--- src/rtl/hashmap_exerciser.sv ---
// Burst traffic generator and result checker for the hashmap insert/lookup port.
// One start edge issues `count` ops over an arithmetic key sequence and gathers hit/miss/stall statistics.
module hashmap_exerciser #(
   parameter int KEY_BITS   = 64,
   parameter int VAL_BITS   = 64,
   parameter int CNT_BITS   = 16,
   parameter int LOOKUP_LAT = 6
) (
   input  logic                clk,
   input  logic                rst_n,
   input  logic                start,
   input  logic [1:0]          mode,
   input  logic [KEY_BITS-1:0] base_key,
   input  logic [KEY_BITS-1:0] stride,
   input  logic [VAL_BITS-1:0] base_val,
   input  logic [CNT_BITS-1:0] count,
   output logic                insert,
   output logic [KEY_BITS-1:0] ins_key,
   output logic [VAL_BITS-1:0] ins_value,
   input  logic                busy,
   output logic                lookup,
   output logic [KEY_BITS-1:0] key,
   output logic                modify,
   output logic                del,
   output logic [VAL_BITS-1:0] mod_value,
   input  logic                valid,
   input  logic [VAL_BITS-1:0] value,
   output logic                running,
   output logic                done,
   output logic [CNT_BITS-1:0] issued,
   output logic [CNT_BITS-1:0] hits,
   output logic [CNT_BITS-1:0] misses,
   output logic [CNT_BITS-1:0] stalls,
   output logic [VAL_BITS-1:0] value_xor
);

   typedef enum logic [1:0] {IDLE, RUN, DRAIN, DONE} state_t;

   localparam logic [1:0] MODE_INSERT = 2'd0;
   localparam logic [1:0] MODE_MODIFY = 2'd2;
   localparam logic [1:0] MODE_DELETE = 2'd3;

   state_t                state_q, state_d;
   logic                  start_dly_q, start_dly_d;
   logic                  arm_q, arm_d;
   logic [1:0]            mode_q, mode_d;
   logic [KEY_BITS-1:0]   stride_q, stride_d;
   logic [CNT_BITS-1:0]   count_q, count_d;
   logic [CNT_BITS-1:0]   idx_q, idx_d;
   logic [KEY_BITS-1:0]   cur_key_q, cur_key_d;
   logic [VAL_BITS-1:0]   cur_val_q, cur_val_d;
   logic                  insert_q, insert_d;
   logic [KEY_BITS-1:0]   ins_key_q, ins_key_d;
   logic [VAL_BITS-1:0]   ins_value_q, ins_value_d;
   logic                  lookup_q, lookup_d;
   logic [KEY_BITS-1:0]   key_q, key_d;
   logic                  modify_q, modify_d;
   logic                  del_q, del_d;
   logic [VAL_BITS-1:0]   mod_value_q, mod_value_d;
   logic [LOOKUP_LAT-1:0] flags_q, flags_d;
   logic                  running_q, running_d;
   logic                  done_q, done_d;
   logic [CNT_BITS-1:0]   issued_q, issued_d;
   logic [CNT_BITS-1:0]   hits_q, hits_d;
   logic [CNT_BITS-1:0]   misses_q, misses_d;
   logic [CNT_BITS-1:0]   stalls_q, stalls_d;
   logic [VAL_BITS-1:0]   value_xor_q, value_xor_d;

   logic                  launch;
   logic                  ops_left;
   logic                  do_issue;
   logic [1:0]            op_mode;
   logic [KEY_BITS-1:0]   op_key;
   logic [KEY_BITS-1:0]   op_stride;
   logic [VAL_BITS-1:0]   op_val;
   logic [CNT_BITS-1:0]   op_idx;

   always_comb begin
      // NOTE: every variable gets its default first, so no path through this block can infer a latch.
      state_d     = state_q;
      start_dly_d = start;
      arm_d       = arm_q | ~start;
      mode_d      = mode_q;
      stride_d    = stride_q;
      count_d     = count_q;
      idx_d       = idx_q;
      cur_key_d   = cur_key_q;
      cur_val_d   = cur_val_q;
      insert_d    = 1'b0;
      ins_key_d   = ins_key_q;
      ins_value_d = ins_value_q;
      lookup_d    = 1'b0;
      key_d       = key_q;
      modify_d    = 1'b0;
      del_d       = 1'b0;
      mod_value_d = mod_value_q;
      issued_d    = issued_q;
      hits_d      = hits_q;
      misses_d    = misses_q;
      stalls_d    = stalls_q;
      value_xor_d = value_xor_q;
      do_issue    = 1'b0;

      // The arm flag keeps a start held high through reset from launching until it is seen low.
      launch    = start & ~start_dly_q & arm_q & ((state_q == IDLE) | (state_q == DONE));
      op_mode   = launch ? mode     : mode_q;
      op_key    = launch ? base_key : cur_key_q;
      op_stride = launch ? stride   : stride_q;
      op_val    = launch ? base_val : cur_val_q;
      op_idx    = launch ? '0       : idx_q;
      ops_left  = launch ? (count != '0) : ((state_q == RUN) && (idx_q != count_q));

      // The top flag marks the cycle whose valid/value belongs to an issued lookup.
      flags_d = (flags_q << 1) | LOOKUP_LAT'(lookup_q);
      if (flags_q[LOOKUP_LAT-1]) begin
         if (valid) begin
            hits_d      = hits_q + CNT_BITS'(1);
            value_xor_d = value_xor_q ^ value;
         end else begin
            misses_d = misses_q + CNT_BITS'(1);
         end
      end
      if (insert_q | lookup_q) issued_d = issued_q + CNT_BITS'(1);

      case (state_q)
         IDLE, DONE: begin
            if (launch) begin
               mode_d      = mode;
               stride_d    = stride;
               count_d     = count;
               idx_d       = '0;
               cur_key_d   = base_key;
               cur_val_d   = base_val;
               issued_d    = '0;
               hits_d      = '0;
               misses_d    = '0;
               stalls_d    = '0;
               value_xor_d = '0;
               state_d     = (count == '0) ? DONE : RUN;
            end
         end
         RUN:     if (idx_q == count_q) state_d = DRAIN;
         DRAIN:   if ((mode_q == MODE_INSERT) ? ~busy : (flags_d == '0)) state_d = DONE;
         default: state_d = IDLE;
      endcase

      if (ops_left) begin
         if (op_mode == MODE_INSERT) begin
            if (!busy && !insert_q) begin
               do_issue = 1'b1;
            end else if (busy && (state_q == RUN) && (stalls_q != '1)) begin
               stalls_d = stalls_q + CNT_BITS'(1);
            end
         end else begin
            do_issue = 1'b1;
         end
      end

      if (do_issue) begin
         idx_d     = op_idx + CNT_BITS'(1);
         cur_key_d = op_key + op_stride;
         cur_val_d = op_val + VAL_BITS'(1);
         if (op_mode == MODE_INSERT) begin
            insert_d    = 1'b1;
            ins_key_d   = op_key;
            ins_value_d = op_val;
         end else begin
            lookup_d = 1'b1;
            key_d    = op_key;
            modify_d = (op_mode == MODE_MODIFY);
            del_d    = (op_mode == MODE_DELETE);
            if (op_mode == MODE_MODIFY) mod_value_d = op_val;
         end
      end

      running_d = (state_d == RUN) | (state_d == DRAIN);
      done_d    = (state_d == DONE);
   end

   always_ff @(posedge clk) begin
      if (!rst_n) begin
         state_q     <= IDLE;
         start_dly_q <= 1'b0;
         arm_q       <= 1'b0;
         mode_q      <= '0;
         stride_q    <= '0;
         count_q     <= '0;
         idx_q       <= '0;
         cur_key_q   <= '0;
         cur_val_q   <= '0;
         insert_q    <= 1'b0;
         ins_key_q   <= '0;
         ins_value_q <= '0;
         lookup_q    <= 1'b0;
         key_q       <= '0;
         modify_q    <= 1'b0;
         del_q       <= 1'b0;
         mod_value_q <= '0;
         // NOTE: the issue-flag shift register is reset too, so results in flight at reset are never counted.
         flags_q     <= '0;
         running_q   <= 1'b0;
         done_q      <= 1'b0;
         issued_q    <= '0;
         hits_q      <= '0;
         misses_q    <= '0;
         stalls_q    <= '0;
         value_xor_q <= '0;
      end else begin
         // NOTE: non-blocking assignments so every flop samples the pre-edge value of every other.
         state_q     <= state_d;
         start_dly_q <= start_dly_d;
         arm_q       <= arm_d;
         mode_q      <= mode_d;
         stride_q    <= stride_d;
         count_q     <= count_d;
         idx_q       <= idx_d;
         cur_key_q   <= cur_key_d;
         cur_val_q   <= cur_val_d;
         insert_q    <= insert_d;
         ins_key_q   <= ins_key_d;
         ins_value_q <= ins_value_d;
         lookup_q    <= lookup_d;
         key_q       <= key_d;
         modify_q    <= modify_d;
         del_q       <= del_d;
         mod_value_q <= mod_value_d;
         flags_q     <= flags_d;
         running_q   <= running_d;
         done_q      <= done_d;
         issued_q    <= issued_d;
         hits_q      <= hits_d;
         misses_q    <= misses_d;
         stalls_q    <= stalls_d;
         value_xor_q <= value_xor_d;
      end
   end

   assign insert    = insert_q;
   assign ins_key   = ins_key_q;
   assign ins_value = ins_value_q;
   assign lookup    = lookup_q;
   assign key       = key_q;
   assign modify    = modify_q;
   assign del       = del_q;
   assign mod_value = mod_value_q;
   assign running   = running_q;
   assign done      = done_q;
   assign issued    = issued_q;
   assign hits      = hits_q;
   assign misses    = misses_q;
   assign stalls    = stalls_q;
   assign value_xor = value_xor_q;

endmodule

--- config.mk ---
export PLATFORM = asap7
export DESIGN_NAME = hashmap_exerciser
export DESIGN_NICKNAME = d
export VERILOG_FILES = /design/src/rtl/hashmap_exerciser.sv
export SDC_FILE = /design/constraint.sdc
export NUM_CORES = 1
export LEC_CHECK = 0
export BUFFER_PORTS_ARGS = -buffer_cell BUFx2_ASAP7_75t_R
export CAP_MARGIN = 20
export CORE_MARGIN = 2.5
export CORE_UTILIZATION = 50
export CORNER = TC
export DETAILED_ROUTE_END_ITERATION = 10
export GPL_TIMING_DRIVEN = 0
export PLACE_DENSITY = 0.73
export SLEW_MARGIN = 5
export SYNTH_ARGS = -nofsm -noshare
export SYNTH_HDL_FRONTEND = slang
export SYNTH_SLANG_ARGS = --single-unit
--- constraint.sdc ---
# times in ps, capacitances in fF
create_clock -name clk -period 1010 [get_ports clk]
set_input_delay 151.5 -clock clk [delete_from_list [all_inputs] [get_ports clk]]
set_output_delay 151.5 -clock clk [all_outputs]
set_load 1 [all_outputs]
; Word-level counts from Yosys, hierarchy flattened
; Cells that the tools add are included.
[totals]
ff_bits = 626
latchBits = 0
ramBits = 0
romBits = 0
input_bits = 279
out_inout_bits = 390
elab_cells = 122
mem_count = 0
[op_classes]
n_addsub = 7
n_mul = 0
div_mod_pow = 0
magnitude_cmp = 0
n_eq_ne = 11
shifts = 0
muxes = 44
bitwise = 15
n_reduce_logical = 20
[op_table]
columns = cell, count
row1 = $mux W64, 11
row2 = $mux W16, 20
row3 = $add A16 B1 Y16 const B, 5
row4 = $add A64 B1 Y64 const B, 1
row5 = $add A64 B64 Y64, 1
row6 = $xor A64 B64 Y64, 1
row7 = $eq A16 B16 Y1, 1
row8 = $logic_not A16 Y1, 1
row9 = $ne A16 B16 Y1, 1
row10 = $ne A16 B16 Y1 const B, 1
row11 = $reduce_bool A16 Y1, 1
row12 = $eq A2 B2 Y1 const B, 6
row13 = $mux W2, 5
row14 = $reduce_and A2 Y1, 4
row15 = $mux W1, 7
row16 = $logic_not A2 Y1, 3
row17 = $logic_not A6 Y1, 1
row18 = $not A1 Y1, 6
row19 = $or A6 B1 Y6, 1
row20 = $pmux W2 S3, 1
row21 = $eq A2 B1 Y1 const B, 2
row22 = $logic_and A1 B1 Y1, 4
row23 = $or A1 B1 Y1, 4
row24 = $and A1 B1 Y1, 3
row25 = other kinds (5), 6

; Longest topological paths before layout
; Gate-level depths: netlist of run 1.
[depth]
depth_word = 10
mapped_depth = 22
depth_no_buf = 15

; Least setup slack after synthesis of run 1
; No wires, ideal clock.
[synth_path]
kind = input -> register
from = in start
to = reg cur_key_q[56]
setup_ps = 20.3
arrival_time_ps = 783.5
required_ps = 989.7
slack_ps = 206.2
cell_stages = 21
path_buffers = 7
path_cell_list = AND2x2 AND3x1 BUFx2 BUFx2 BUFx2 BUFx2 BUFx2 BUFx2 BUFx2 NAND2x1 OA21x2 FAx1 AOI211x1 OAI21x1 AO211x2 AO22x1 AO21x1 AND4x1 AOI211x1 XOR2x2 AO22x1
[synth_via]
elab_chain_cells = 8
elab_cells_between_ends = 14
classes_between = 1 x add/sub / 8 x mux / 3 x bitwise / 2 x reduce/logical
[synth_rtl]
columns = item, line
row1 = "start, declared", 11  ; input logic start,
row2 = $and A1 B1 Y1 * (3 in a row), 105  ; launch = start & ~start_dly_q & arm_q & ((state_q == IDLE) | (state_q == DONE));
row3 = branches (longest 5 deep; another with $add A64 B64 Y64), n/a
row4 = "end signal, assigned", 217  ; cur_key_q <= cur_key_d;
row5 = "end, declared", 50  ; logic [KEY_BITS-1:0] cur_key_q, cur_key_d;
; Mark *: on every way between the ends. The select of a mux whose other input is x is not followed.
; A chain may end at the register's enable or synchronous reset.

; Worst setup path after layout of run 1
[layout_path]
from = reg state_q[0]
to = reg cur_key_q[58]
[layout_via]
elab_chain_cells = 8
elab_cells_between_ends = 18
classes_between = 1 x add/sub / 2 x eq/ne / 8 x mux / 2 x bitwise / 5 x reduce/logical
[layout_rtl]
columns = item, line
row1 = "start, declared", 43  ; state_t state_q, state_d;
row2 = "start signal, assigned", 210  ; state_q <= state_d;
row3 = branches (longest 8 deep; another with $add A64 B64 Y64), n/a
; Several ways; the timed one is not identified. The select of a mux whose other input is x is not followed.

==> results of run 1 <==
routing by layer:
metal / part of all wire [%] / global-route usage [%]
M2: 31 / 34.68
M3: 43 / 31.01
M4: 18 / 9.864
M5: 7.2 / 6.904
M6: 0.30 / 0.1130
M7: 0 / 0
cells in the final DEF (no fill, tap or decap), types with 7 or more instances in the layout:
master,Yosys,routed
AND3x1_ASAP7_75t_R,207,207
NAND3x1_ASAP7_75t_R,17,17
AND4x1_ASAP7_75t_R,146,146
AOI221x1_ASAP7_75t_R,19,19
BUFx2_ASAP7_75t_R,295,967
DFFHQNx1_ASAP7_75t_R,626,626
XNOR2x2_ASAP7_75t_R,105,105
AND5x1_ASAP7_75t_R,41,41
OA21x2_ASAP7_75t_R,217,217
NOR2x1_ASAP7_75t_R,161,161
AO31x2_ASAP7_75t_R,30,30
BUFx16f_ASAP7_75t_R,0,34
AO221x1_ASAP7_75t_R,23,23
NAND2x1_ASAP7_75t_R,235,235
OR3x1_ASAP7_75t_R,189,189
AO22x1_ASAP7_75t_R,14,14
AO21x1_ASAP7_75t_R,366,366
AOI21x1_ASAP7_75t_R,118,118
OA211x2_ASAP7_75t_R,310,310
OR2x2_ASAP7_75t_R,65,65
OAI21x1_ASAP7_75t_R,61,61
XOR2x2_ASAP7_75t_R,163,163
OR4x1_ASAP7_75t_R,74,74
BUFx3_ASAP7_75t_R,7,7
INVx1_ASAP7_75t_R,545,545
MAJx2_ASAP7_75t_R,74,74
AOI211x1_ASAP7_75t_R,8,8
OR5x1_ASAP7_75t_R,18,18
AND2x2_ASAP7_75t_R,272,272
per-stage QoR:
step	setup TNS, ps	hold slack (ps)	utilization [%]	total power [mW]	std cells
2_1_floorplan	0	52.31	-	1.365	4427
3_3_place_gp	0	53.44	55.92	1.548	5398
3_5_place_dp	-0.8183	53.93	55.92	1.551	5398
4_1_cts	0	53.83	57.50	2.133	5467
5_1_grt	0	54.85	57.50	2.182	5467
6_report	0	53.68	57.50	2.152	5467
kinds of logic after synthesis:
group	Yosys count	share of synthesized area [%]
buffers and inverters	848	8.470
AOI/OAI and AO/OA	1181	24.12
xor gates and xnor gates	269	7.929
adders and majority gates	75	1.821
DFF	626	33.54
and+or+nand+nor	1428	24.12
path summary, 6_finish.rpt:
check | to | slack (ps)
worst max register to register | cur_key_q[58] | 58
worst min register to register | flags_q[4] | 54
worst max-delay path | cur_key_q[58] | 58
worst min-delay path | flags_q[4] | 54
sequential cells by signal, indices dropped and copies added (netlist names), 64 cells and up:
signal / flops
cur_key_q: 64
mod_value: 64
ins_key: 64
ins_value: 64
stride_q: 64
cur_val_q: 64
value_xor: 64
key: 64
synthesized netlist by cell type (all sizes together) (106+ instances only):
master | number | area, um2
DFFHQN | 626 | 182.5
INV | 545 | 23.84
AO21 | 366 | 32.02
OA211 | 310 | 36.16
BUF | 303 | 22.26
AND2 | 272 | 23.79
NAND2 | 235 | 20.56
OA21 | 217 | 22.15
AND3 | 207 | 18.11
OR3 | 189 | 16.53
XOR2 | 163 | 26.14
NOR2 | 161 | 14.08
AND4 | 146 | 14.90
AOI21 | 118 | 13.76
XNOR2 | 106 | 17.01
worst register-to-register path: stages (launching register included):
cell	delay, ps
DFFHQNx1_ASAP7_75t_R	54
BUFx6f_ASAP7_75t_R	25
XNOR2x2_ASAP7_75t_R	46
AND3x1_ASAP7_75t_R	38
BUFx2_ASAP7_75t_R	41
BUFx2_ASAP7_75t_R	66
BUFx2_ASAP7_75t_R	59
BUFx2_ASAP7_75t_R	49
BUFx2_ASAP7_75t_R	53
BUFx2_ASAP7_75t_R	64
BUFx2_ASAP7_75t_R	60
NAND2x1_ASAP7_75t_R	17
OA21x2_ASAP7_75t_R	26
FAx1_ASAP7_75t_R	45
AOI211x1_ASAP7_75t_R	28
OAI21x1_ASAP7_75t_R	28
AO21x1_ASAP7_75t_R	36
AO21x1_ASAP7_75t_R	40
AOI211x1_ASAP7_75t_R	37
OAI21x1_ASAP7_75t_R	41
AO21x1_ASAP7_75t_R	32
XNOR2x2_ASAP7_75t_R	37
AO22x1_ASAP7_75t_R	25
power by group:
| group | leakage (nW) | switching [mW] | internal (mW) |
|---|---|---|---|
| Clock | 25.0 | 0.292 | 0.317 |
| Combinational | 458 | 0.387 | 0.291 |
| Sequential | 138 | 0.0347 | 0.831 |
| Total | 621 | 0.714 | 1.44 |
layout make-up:
cell class / instances / area [um2] / share of cell area, %
repair buffers: 668 / 48.70 / 7.870
clock inverters: 15 / 2.187 / 0.3534
well taps: 303 / 8.835 / 1.428
plain buffers: 303 / 22.26 / 3.598
multi-input cells: 2953 / 315.7 / 51.01
flip-flops and latches: 626 / 182.5 / 29.50
clock buffers: 54 / 14.76 / 2.385
inverters: 545 / 23.84 / 3.852
==> flow_results.org, run 1 <==
** Job
- Number of maximum-capacitance constraint violations :: 0

** Critical path
- Required time of the worst setup path :: 1109 ps
- Length in cells of the worst reg-to-reg path :: 22
- The number of buffers and inverters on the critical path is 8.
- At the worst endpoint, the arrival time is 1051 ps.
- Critical path type :: reg2reg
- Start point of the critical path :: state_q[0]
- Counting stages on the worst path, the most repeated cell is BUFx2_ASAP7_75t_R.
- In this run the critical register-to-register path is launched from state_q[0].
- The signal on the critical path passes through BUFx6f > XNOR2x2 > AND3x1 > BUFx2 > BUFx2 > BUFx2 > BUFx2 > BUFx2 > BUFx2 > BUFx2 > NAND2x1 > OA21x2 > FAx1 > AOI211x1 > OAI21x1 > AO21x1 > AO21x1 > AOI211x1 > OAI21x1 > AO21x1 > XNOR2x2 > AO22x1.
- In this design, the stage delay of the slowest critical-path cell is 63 ps.
- Among all stages on the critical path, the largest delay is contributed by BUFx2_ASAP7_75t_R.
- STA classifies the critical path endpoint as a flip-flop.
- Startpoint type of the worst setup path :: flip-flop
- Family of cells with the greatest summed delay on the critical path :: buffers and inverters
- Along the worst path, the maximum fanout reaches 10.
- The critical path crosses 22 cells after its start point.

** Detailed routing
- DRC violations left :: 0
- Summed over all nets, wire length on M4 after detailed routing comes to 3926 um.
- First-pass detailed-route iteration total :: 5
- Via total after detailed routing :: 48,188
- Using the TritonRoute via totals, the vias-per-cell ratio works out to 8.814.
- Drt total wl :: 21,250 um
- In this run the remaining antenna-violating nets after routing total 0.
- The detailed router put a total of 6682 um of wire on M2.
- Avg WL per Cell :: 3.886 um
- Summed over all nets, wire length on M3 after detailed routing comes to 9040 um.
- Detailed Route Iter0 Violations :: 1,128

** Power
- Summed over all cells, the static leakage comes to 621.3 nW.
- Power Dens Cells :: 3479 nW/um2
- The worst-case IR drop observed on VDD is 1.895 mV.

** Worst hold path
- In this run the most critical hold path is launched from flags_q[3].
- Counting instances, the worst hold path has a depth of 1.
- Worst hold path class :: reg2reg

** Finish
- Cells with a size suffix above 1 make up 44.21% of the layout.
- Post-synthesis to final-layout area growth :: 13.68%
- Antenna cells :: 0
- At the end of the flow, the number of nets in the layout was 5,415.
- Final instance area :: 618.8 um2
- After filler insertion, the fill cell instance count of the layout stands at 5,987.

** Global routing
- The number of global-route vias before repair came to 40,627.
- Entering global routing, the biggest net connects 26 pins.
- Global-route usage over all layers :: 16.70%
- After global routing the overflow that remains totals 0.
- The first global-routing pass estimated 28,320 um of wire.

** Yosys
- Cell count after synthesis :: 4,427
- Number of synthesized register bits :: 626
- Main flop type after synthesis :: DFFHQNx1_ASAP7_75t_R
- Post-synth cell types :: 38
- Share of synthesized area occupied by flip-flops and latches :: 33.54%
- In this run the mean area of a mapped cell was 0.1230 um2.
- For this run, asynchronously set or reset flops after synthesis account for 0%.
- Net count after synthesis :: 4,707
- YS warnings :: 1
- Mapped cell area :: 544.3 um2

** Floorplan
- The floorplan step set the die width to 37.99 um.
- I/O pin total :: 669
- The region available for standard cell placement spans 1076 um2.
- For this configuration, the core starts out at a cell density of 50.58%.
- Die height :: 37.99 um
- The floorplan has 121 rows.
- Floorplan die area :: 1443 um2

** Clock tree
- Post-CTS repair changed the size of 0 cells.
- Number of buffers inserted by hold repair at cts :: 0
- The cell sitting at the root of the clock tree is a BUFx8_ASAP7_75t_R.
- The clock passes through at most 3 buffers.
- Clock network latency to the later pin of the worst-skew pair :: 105 ps
- In this run the post-CTS setup repair buffer count came out at 0.
- Cts bufs inserted :: 38
- Counting every sink on the clock net gives 626.
- After clock tree synthesis, the clock-pin slew on the worst setup and hold paths is 19 ps.
- CTS tree :: done
- The H-tree generated during clock tree synthesis spans 2 levels.

** Timing
- Min Clock Period, post-route :: 951.9 ps
- Final setup slack of the worst path :: 58.07 ps
- Ratio of final minimum period to clock period :: 94.25%
- Total count of hold-check failures in the final report :: 0
- Derived from the worst setup path, the maximum achievable clock frequency is 1051 MHz.
- At the pin with the least slew margin, the transition time is 177.3 ps.
- RSZ-0062 raised after global routing :: no
- Final worst clock skew :: 12.06 ps
- Slew headroom :: 44.59%
- Final Max Tran Viols :: 0
- Setup violations remaining at the end of the flow were counted as 0.

** Place
- Half-perimeter wire length after detailed placement :: 16,410 um
- The congestion estimate from routability-driven global placement came to 0.7080.
- Prior to clock tree synthesis, the placed netlist has a worst setup slack of -0.8183 ps.
- Port buffering added 668 buffers.
- Summing all placed instances gives a cell area of 601.8 um2.

** Run status
- Status :: complete, no violations
(Power assumes the default switching activity.)
==> inputs of run 2 (changes only) <==
--- a/config.mk
+++ b/config.mk
@@ -5,6 +5,7 @@
 export SDC_FILE = /design/constraint.sdc
 export NUM_CORES = 1
 export LEC_CHECK = 0
+export ABC_AREA = 1
 export BUFFER_PORTS_ARGS = -buffer_cell BUFx2_ASAP7_75t_R
 export CAP_MARGIN = 20
 export CORE_MARGIN = 2.5
@@ -13,6 +14,7 @@
 export DETAILED_ROUTE_END_ITERATION = 10
 export GPL_TIMING_DRIVEN = 0
 export PLACE_DENSITY = 0.73
+export RECOVER_POWER = 25
 export SLEW_MARGIN = 5
 export SYNTH_ARGS = -nofsm -noshare
 export SYNTH_HDL_FRONTEND = slang
==> flow_results.org, run 2 <==
** Finish
- Antenna cells :: 0 (unchanged)
- The layout cell share with drive strength beyond 1 is 33.16% (-11 points).
- The layout net count came to 6,125 (+13%).
- The utilization after layout came to 56.81% (-0.69 points).
- Commonest non-fill, non-tap cell in the layout :: INVx1_ASAP7_75t_R
- The area growth from synthesis to layout is 12.27%.
- The number of standard cells in the layout, taps in and fillers out was 6,190 (+13%).
- Most frequent cells in the layout :: 966 x INVx1_ASAP7_75t_R, 852 x BUFx2_ASAP7_75t_R, 630 x NAND2x1_ASAP7_75t_R

** Critical path
- In this design, the largest share of critical-path delay is due to simple AND/OR/NAND/NOR gates.
- The critical path data required time is 1093 ps (-16 ps).
- The endpoint identified for the worst register-to-register timing path is cur_key_q[32].
- Critical path depth in cells :: 19 (-14%)
- Setup crit end :: cur_key_q[32]
- Delay of the slowest cell on the worst path :: 71 ps (+8 ps)
- Critical R2R Launch :: arm_q
- The critical path is of the reg2reg type.
- The arrival time reported for the critical path endpoint came to 845 ps (-205 ps).
- Start point of the critical path :: arm_q
- Count of buffer and inverter cells on the critical path :: 5 (-3)
- The worst setup path is launched from a flip-flop.
- Length in cells of the worst reg-to-reg path :: 19 (-14%)
- STA classifies the critical path endpoint as a flip-flop.
- Top cell by count, worst path :: NOR2x1_ASAP7_75t_R
- The worst reg-to-reg setup slack came to 247 ps (+189 ps).
- Cell with the largest stage delay on the worst path :: BUFx2_ASAP7_75t_R
- CP max FO :: 10 (unchanged)
- Walking the worst path, the cells encountered are INVx1 > NAND3x1 > NOR2x1 > BUFx2 > BUFx2 > BUFx3 > OAI21x1 > NOR2x1 > INVx1 > FAx1 > NAND3x1 > AND2x2 > OAI21x1 > AOI21x1 > NOR2x1 > NOR2x1 > XOR2x1 > NAND2x1 > AOI21x1.

** Power
- Static Leakage :: 628.5 nW (+1.2%)
- Worst vdd rail ir drop :: 1.849 mV (-2.4%)
- Power Dens Cells :: 3236 nW/um2 (-7.0%)

** Timing
- The maximum achievable frequency is 1311 MHz (+25%).
- The post-route minimum period was 762.5 ps (-189.4 ps).
- The final setup violation count was 0 (unchanged).
- Total count of hold-check failures in the final report :: 0 (unchanged)
- The final period utilization is 75.50% (-19 points).
- The worst max-slew margin expressed relative to the limit is 60.93% (+16 points).
- The setup total negative slack is 0 ps (unchanged).
- The worst clock skew is 13.00 ps (+0.9363 ps).
- RSZ-0062 raised after global routing :: no
- Actual slew at the worst max-slew pin :: 125.0 ps (-52.28 ps)
- The number of pins exceeding their max-slew limit in the final report was 0 (unchanged).

** Global routing
- The sum of overflow across all layers after global routing came to 0 (unchanged).
- The number of global-route vias before repair came to 40,419 (-0.51%).
- Maximum number of pins on one net before global-route repair :: 25 (-3.8%)
- Global-route usage over all layers :: 15.01% (-1.7 points)
- First-pass GRT wire length :: 27,580 um (-2.6%)

** Clock tree
- Post-CTS repair timing setup buffer count :: 0 (unchanged)
- The number of instances resized during post-cts repair is 0 (unchanged).
- Clock-pin slew on the worst setup and hold paths :: 19 ps (about the same)
- Clk sink count :: 626 (unchanged)
- Clock network latency to the later pin of the worst-skew pair :: 104 ps (about the same)
- The number of buffers created by CTS is 37 (-2.6%).
- The buffer depth of the longest clock path came to 3 (unchanged).
- Clk root buf :: BUFx8_ASAP7_75t_R
- The H-tree depth reported by CTS is 2 (unchanged).
- CTS tree :: done
- The count of hold-fix buffers inserted at cts is 0 (unchanged).

** Floorplan
- The effective utilization at floorplan was 50.60% (about the same).
- I/O pin total :: 669 (unchanged)
- Floorplan die area :: 1551 um2 (+7.5%)
- Die height :: 39.39 um (+3.7%)
- The site row count is 126 (+4.1%).
- The width of the die is 39.39 um (+3.7%).
- Core region area :: 1168 um2 (+8.6%)

** Detailed routing
- Drt total wl :: 20,250 um (-4.7%)
- DRC violations left :: 0 (unchanged)
- The number of detailed-routing iterations run before antenna repair was 4 (-1).
- The M2 wire length was 6742 um (+0.90%).
- The wire length on M4 came to 3027 um (-23%).
- Final ANT Viol Nets :: 0 (unchanged)
- The post-detailed-route wirelength per cell was 3.271 um (-16%).
- Detailed Route Iter0 Violations :: 725 (-36%)
- The via-per-instance ratio was 7.629 (-13%).
- Via total after detailed routing :: 47,221 (-2.0%)
- The M3 wirelength from detailed routing came to 9281 um (+2.7%).

** Place
- Weighted congestion reported at the end of routability-driven placement :: 0.6733 (-4.9%)
- The port buffer count is 667 (-0.15%).
- The detailed placement HPWL was 17,000 um (+3.5%).
- The total placed cells including tap cells is 6,122 (+13%).

** Yosys
- Of all cell types, the one taking the most synthesized area is DFFHQNx1_ASAP7_75t_R.
- Async SR Flop Fraction :: 0% (unchanged)
- Sorting the synthesized cells by how often they occur yields 966 x INVx1_ASAP7_75t_R, 629 x NAND2x1_ASAP7_75t_R, 626 x DFFHQNx1_ASAP7_75t_R.
- Number of synthesized register bits :: 626 (unchanged)
- Post-synth cell types :: 40 (+5.3%)
- The share of Yosys cell area claimed by the top area cell type came to 30.87% (-2.7 points).
- Mapped cell area :: 591.2 um2 (+8.6%)
- The gate count after technology mapping came to 5,139 (+16%).
- Among all flip-flop cells after synthesis, the most frequent one is DFFHQNx1_ASAP7_75t_R.
- The average instance area after synthesis came to 0.1150 um2 (-6.4%).
- Top cells by area, synth :: DFFHQNx1_ASAP7_75t_R 31%, OA21x2_ASAP7_75t_R 9.4%, NAND2x1_ASAP7_75t_R 9.3%
- The share of synthesized area occupied by flip-flops and latches came to 30.87% (-2.7 points).
- Net count after synthesis :: 5,419 (+15%)
- Most instantiated library cell after synthesis :: INVx1_ASAP7_75t_R
- YS warnings :: 1 (unchanged)

** Job
- Number of maximum-capacitance constraint violations :: 0 (unchanged)

** Worst hold path
- The min-delay analysis places its worst path in the category reg2reg.

** Run status
- Status :: complete, no violations
-- run 2: through the flow --
step	setup slack (ps)	hold slack, ps	power, mW	instance area [um2]
finish	247.5	44.67	2.148	663.8
global route	233.6	45.47	2.194	663.8
CTS	334.2	46.76	2.145	665.3
detailed placement	236.9	53.12	1.588	649.1
global placement	234.6	53.03	1.583	649.1
floorplan	382.4	51.38	1.424	591.2
-- run 2: per-layer routing --
metal	GRT usage [%]	share of wire, %
M7	0	0
M6	0	0.025
M5	5.215	5.9
M4	6.535	15
M3	29.75	46
M2	31.77	33
-- run 2: worst min-delay path by stage --
stage          slack, ps  cells after the start     startpoint       endpoint
5_1_grt               45                      1     flags_q[1]     flags_q[2]
4_1_cts               47                      1     flags_q[1]     flags_q[2]
3_5_place_dp          53                      1    ins_key[63]    ins_key[63]
6_report              45                      1     flags_q[1]     flags_q[2]
3_3_place_gp          53                      1  ins_value[48]  ins_value[48]
2_1_floorplan         51                      1    ins_key[63]    ins_key[63]
-- run 2: cell families (layout without fill, tap and decap cells) --
| logic type | after synthesis | in the layout | synth area share [%] |
|---|---|---|---|
| flops | 626 | 626 | 30.87 |
| xor+xnor | 228 | 228 | 6.187 |
| fa+ha+maj | 3 | 3 | 0.07891 |
| buf+inv | 1179 | 1914 | 10.16 |
| simple gates | 1705 | 1705 | 26.86 |
| compound gates | 1398 | 1398 | 25.84 |
-- run 2: layout make-up --
type	instances	area (um2)
well taps	316	9.215
plain buffers	203	15.79
flip-flops and latches	626	182.5
repair buffers	667	48.62
clock buffers	54	13.85
multi-input cells	3334	348.5
fillers	6717	504.6
clock inverters	14	2.391
inverters	976	42.84
-- run 2: where the power goes --
part           switching, mW  leakage, nW  total (mW)  internal, mW
Sequential            0.0203          138       0.855         0.834
Clock                  0.285         23.4       0.580         0.295
Combinational          0.435          467       0.713         0.278
==> inputs of run 3 (changes only) <==
--- a/config.mk
+++ b/config.mk
@@ -13,7 +13,7 @@
 export CORNER = TC
 export DETAILED_ROUTE_END_ITERATION = 10
 export GPL_TIMING_DRIVEN = 0
-export PLACE_DENSITY = 0.73
+export PLACE_DENSITY = 0.75
 export RECOVER_POWER = 25
 export SLEW_MARGIN = 5
 export SYNTH_ARGS = -nofsm -noshare
==> constraint.sdc (replaced) <==
# times in ps, capacitances in fF
create_clock -name clk -period 630 [get_ports clk]
set_input_delay 94.5 -clock clk [delete_from_list [all_inputs] [get_ports clk]]
set_output_delay 94.5 -clock clk [all_outputs]
set_load 1 [all_outputs]
==> flow_results.org, run 3 (synthesized netlist as in run 2, its figures left out) <==
** Floorplan
- Effective utilization at floorplan :: 50.60% (unchanged)
- I/O pin total :: 669 (unchanged)
- Die height :: 39.39 um (unchanged)
- The width of the die is 39.39 um (unchanged).
- Floorplan die area :: 1551 um2 (unchanged)
- Core region area :: 1168 um2 (unchanged)
- The site row count is 126 (unchanged).

** Detailed routing
- The violation count after the first detailed-route iteration came to 611 (-16%).
- The number of detailed-routing iterations run before antenna repair is 5 (+1).
- Number of vias per cell after detailed routing :: 7.702 (+0.96%)
- Via total after detailed routing :: 47,788 (+1.2%)
- DRC violations left :: 0 (unchanged)
- Drt total wl :: 20,290 um (+0.20%)
- Final ANT Viol Nets :: 0 (unchanged)
- Avg WL per Cell :: 3.270 um (about the same)

** Power
- The reported net switching power is 1.193 mW (+61%).
- Power Total :: 3.516 mW (+64%)
- The power density of the placed cells came to 5257 nW/um2 (+62%).
- Worst vdd rail ir drop :: 3.110 mV (+68%)
- The cell leakage power was 638.8 nW (+1.6%).
- The sequential group share of total power came to 39.0% (-0.8 points).
- Logic gate share of total power :: 32.9% (-0.3 points)
- The clock share of power is 28.1% (+1.1 points).
- The cell internal power dissipation is 2.322 mW (+65%).
- The switching portion of total power came to 33.95% (-0.52 points).

** Critical path
- The critical path data required time came to 714 ps (-378 ps).
- The length in cells of the worst reg-to-reg path was 14 (-5).
- The worst reg-to-reg setup slack was 6 ps (-241 ps).
- The arrival time reported for the critical path endpoint came to 708 ps (-137 ps).
- The worst setup path is launched from a flip-flop.
- CP max FO :: 10 (unchanged)
- The worst setup path is captured at a flip-flop.
- In this run the critical register-to-register path is captured at mod_value[62].
- Critical path type :: reg2reg
- In this run the critical register-to-register path is launched from state_q[0].

** Finish
- The number of diodes added for antenna fixing came to 0 (unchanged).
- Fill cell total of the finished layout :: 6,496 (-3.3%)
- Share of final-layout standard cells stronger than drive strength 1 :: 33.45% (+0.29 points)
- Combined area of the multi-input logic cells :: 349.0 um2 (+0.14%)
- Sequential cell area in the final layout :: 182.5 um2 (unchanged)
- Leaving out fill and tap cells, the most frequent cell in the layout is INVx1_ASAP7_75t_R.
- Most frequent cells in the layout :: 965 x INVx1_ASAP7_75t_R, 834 x BUFx2_ASAP7_75t_R, 628 x NAND2x1_ASAP7_75t_R
- From synthesis to final layout, the design area changed by 13.11%.
- Number of nets in the layout :: 6,142 (+0.28%)

** Timing
- Final worst clock skew :: 12.01 ps (-0.9854 ps)
- The number of pins exceeding their max-slew limit in the final report came to 0 (unchanged).
- Slew headroom :: 60.73% (-0.20 points)
- Ratio of final minimum period to clock period :: 99.00% (+24 points)
- Total setup violations reported at the end of the flow :: 0 (unchanged)
- Total count of hold-check failures in the final report :: 0 (unchanged)
- Min Clock Period, post-route :: 623.7 ps (-138.8 ps)
- The maximum achievable frequency is 1603 MHz (+22%).
- Total Negative Setup Slacks :: 0 ps (unchanged)
- The slew of the pin with the lowest slew margin was 125.7 ps (+0.6439 ps).

** Global routing
- The number of global-route vias before repair is 40,668 (+0.62%).
- Overflow after GRT :: 0 (unchanged)
- First-pass GRT wire length :: 27,650 um (+0.24%)
- The total global routing track utilization is 15.01% (about the same).
- Maximum number of pins on one net before global-route repair :: 25 (unchanged)

** Place
- The detailed placement HPWL is 16,980 um (-0.11%).
- Weighted congestion reported at the end of routability-driven placement :: 0.6711 (-0.33%)
- Quantity of I/O buffers inserted on ports :: 667 (unchanged)

** Clock tree
- Number of buffers on the longest clock path :: 3 (unchanged)
- Clk sink count :: 626 (unchanged)
- Cts bufs inserted :: 37 (unchanged)
- The count of hold-fix buffers inserted at cts came to 0 (unchanged).
- Clk root buf :: BUFx8_ASAP7_75t_R
- H-tree levels :: 2 (unchanged)
- The insertion delay to the later sink of the worst-skew pair came to 103 ps (about the same).
- The CTS clock-pin slew for the worst setup and hold paths is 21 ps (+2 ps).
- CTS tree :: done

** Worst hold path
- The worst hold path terminates at start_dly_q.
- The worst hold path stage count came to 2 (+1).
- Beginning of the worst hold path :: start
- The min-delay analysis places its worst path in the category in2reg.

** Job
- Number of maximum-capacitance constraint violations :: 0 (unchanged)

** Run status
- The run finished with clean final reports.
[run 3: cell count changes in the layout (fill, tap and decap cells not counted), moves of 2 or more]
| cell | before | now |
|---|---|---|
| BUFx24_ASAP7_75t_R | 2 | 6 |
| INVx5_ASAP7_75t_R | 2 | 0 |
| BUFx6f_ASAP7_75t_R | 6 | 19 |
| NOR2x2_ASAP7_75t_R | 10 | 12 |
| NAND2x2_ASAP7_75t_R | 15 | 17 |
| NOR2x1_ASAP7_75t_R | 584 | 582 |
| BUFx12f_ASAP7_75t_R | 1 | 3 |
| INVx3_ASAP7_75t_R | 6 | 1 |
| BUFx2_ASAP7_75t_R | 852 | 834 |
| BUFx3_ASAP7_75t_R | 10 | 29 |
| NAND2x1_ASAP7_75t_R | 630 | 628 |
[run 3: metrics by stage]
step	setup WS [ps]	cells	instance area, um2	hold slack [ps]	utilization [%]
after global routing	-1.267	6205	668.8	11.50	57.24
final	6.291	6205	668.8	17.96	57.24
after detailed placement	-83.56	6122	649.1	53.11	55.55
after global placement	-80.64	6122	649.1	52.64	55.55
after floorplan	59.39	5139	591.2	51.38	-
after CTS	4.796	6194	667.5	12.90	57.13
[run 3: critical path, cell delays in order, from the launching register on]
cell                  delay, ps
DFFHQNx1_ASAP7_75t_R         54
BUFx4f_ASAP7_75t_R           26
XOR2x2_ASAP7_75t_R           46
NOR2x2_ASAP7_75t_R           26
BUFx6f_ASAP7_75t_R           28
BUFx6f_ASAP7_75t_R           29
BUFx6f_ASAP7_75t_R           33
BUFx4f_ASAP7_75t_R           33
BUFx3_ASAP7_75t_R            39
OA211x2_ASAP7_75t_R          42
AND2x2_ASAP7_75t_R           41
INVx1_ASAP7_75t_R            67
BUFx2_ASAP7_75t_R            55
OA21x2_ASAP7_75t_R           32
OA21x2_ASAP7_75t_R           21
[run 3: layout make-up]
class	instances	area share, %
Buffer	203	2.584
Clock buffer	57	2.315
Clock inverter	9	0.3379
Inverter	976	6.408
Multi-Input combinational cell	3334	52.19
Sequential cell	626	27.30
Tap cell	316	1.378
Timing Repair Buffer	684	7.493
[run 3: what timing repair did]
item,in CTS,in global routing
hold endpoints to repair,0,0
setup endpoints to repair,43,64
pin swaps,5,8
resized for setup,1,6
setup buffers,6,11
[run 3: per-layer routing]
metal | vias to the layer above | global-route usage, % | wire [um]
M1 | 17502 | - | -
M2 | 25974 | 31.23 | 6671
M3 | 3663 | 29.60 | 9290
M4 | 633 | 7.587 | 3187
M5 | 10 | 4.942 | 1119
M6 | 6 | 0.01960 | 12
M7 | - | 0 | 8
[run 3: power by group through the flow]
stage | sequential [mW] | combinational [mW] | clock, mW
2_1_floorplan | 1.41 | 0.873 | 0
3_3_place_gp | 1.41 | 1.13 | 0
3_5_place_dp | 1.41 | 1.13 | 0
4_1_cts | 1.37 | 1.14 | 0.984
5_1_grt | 1.37 | 1.19 | 1.02
6_report | 1.37 | 1.16 | 0.989
[run 3: worst max path at each step]
stage | start | end | slack (ps) | cells past startpoint
after floorplan | start | cur_key_q[32] | 59 | 18
after global placement | start | cur_key_q[32] | -81 | 19
after detailed placement | start | cur_key_q[32] | -84 | 19
after CTS | state_q[0] | cur_key_q[60] | 5 | 20
after global routing | arm_q | cur_key_q[26] | -1 | 21
final | state_q[0] | mod_value[62] | 6 | 14
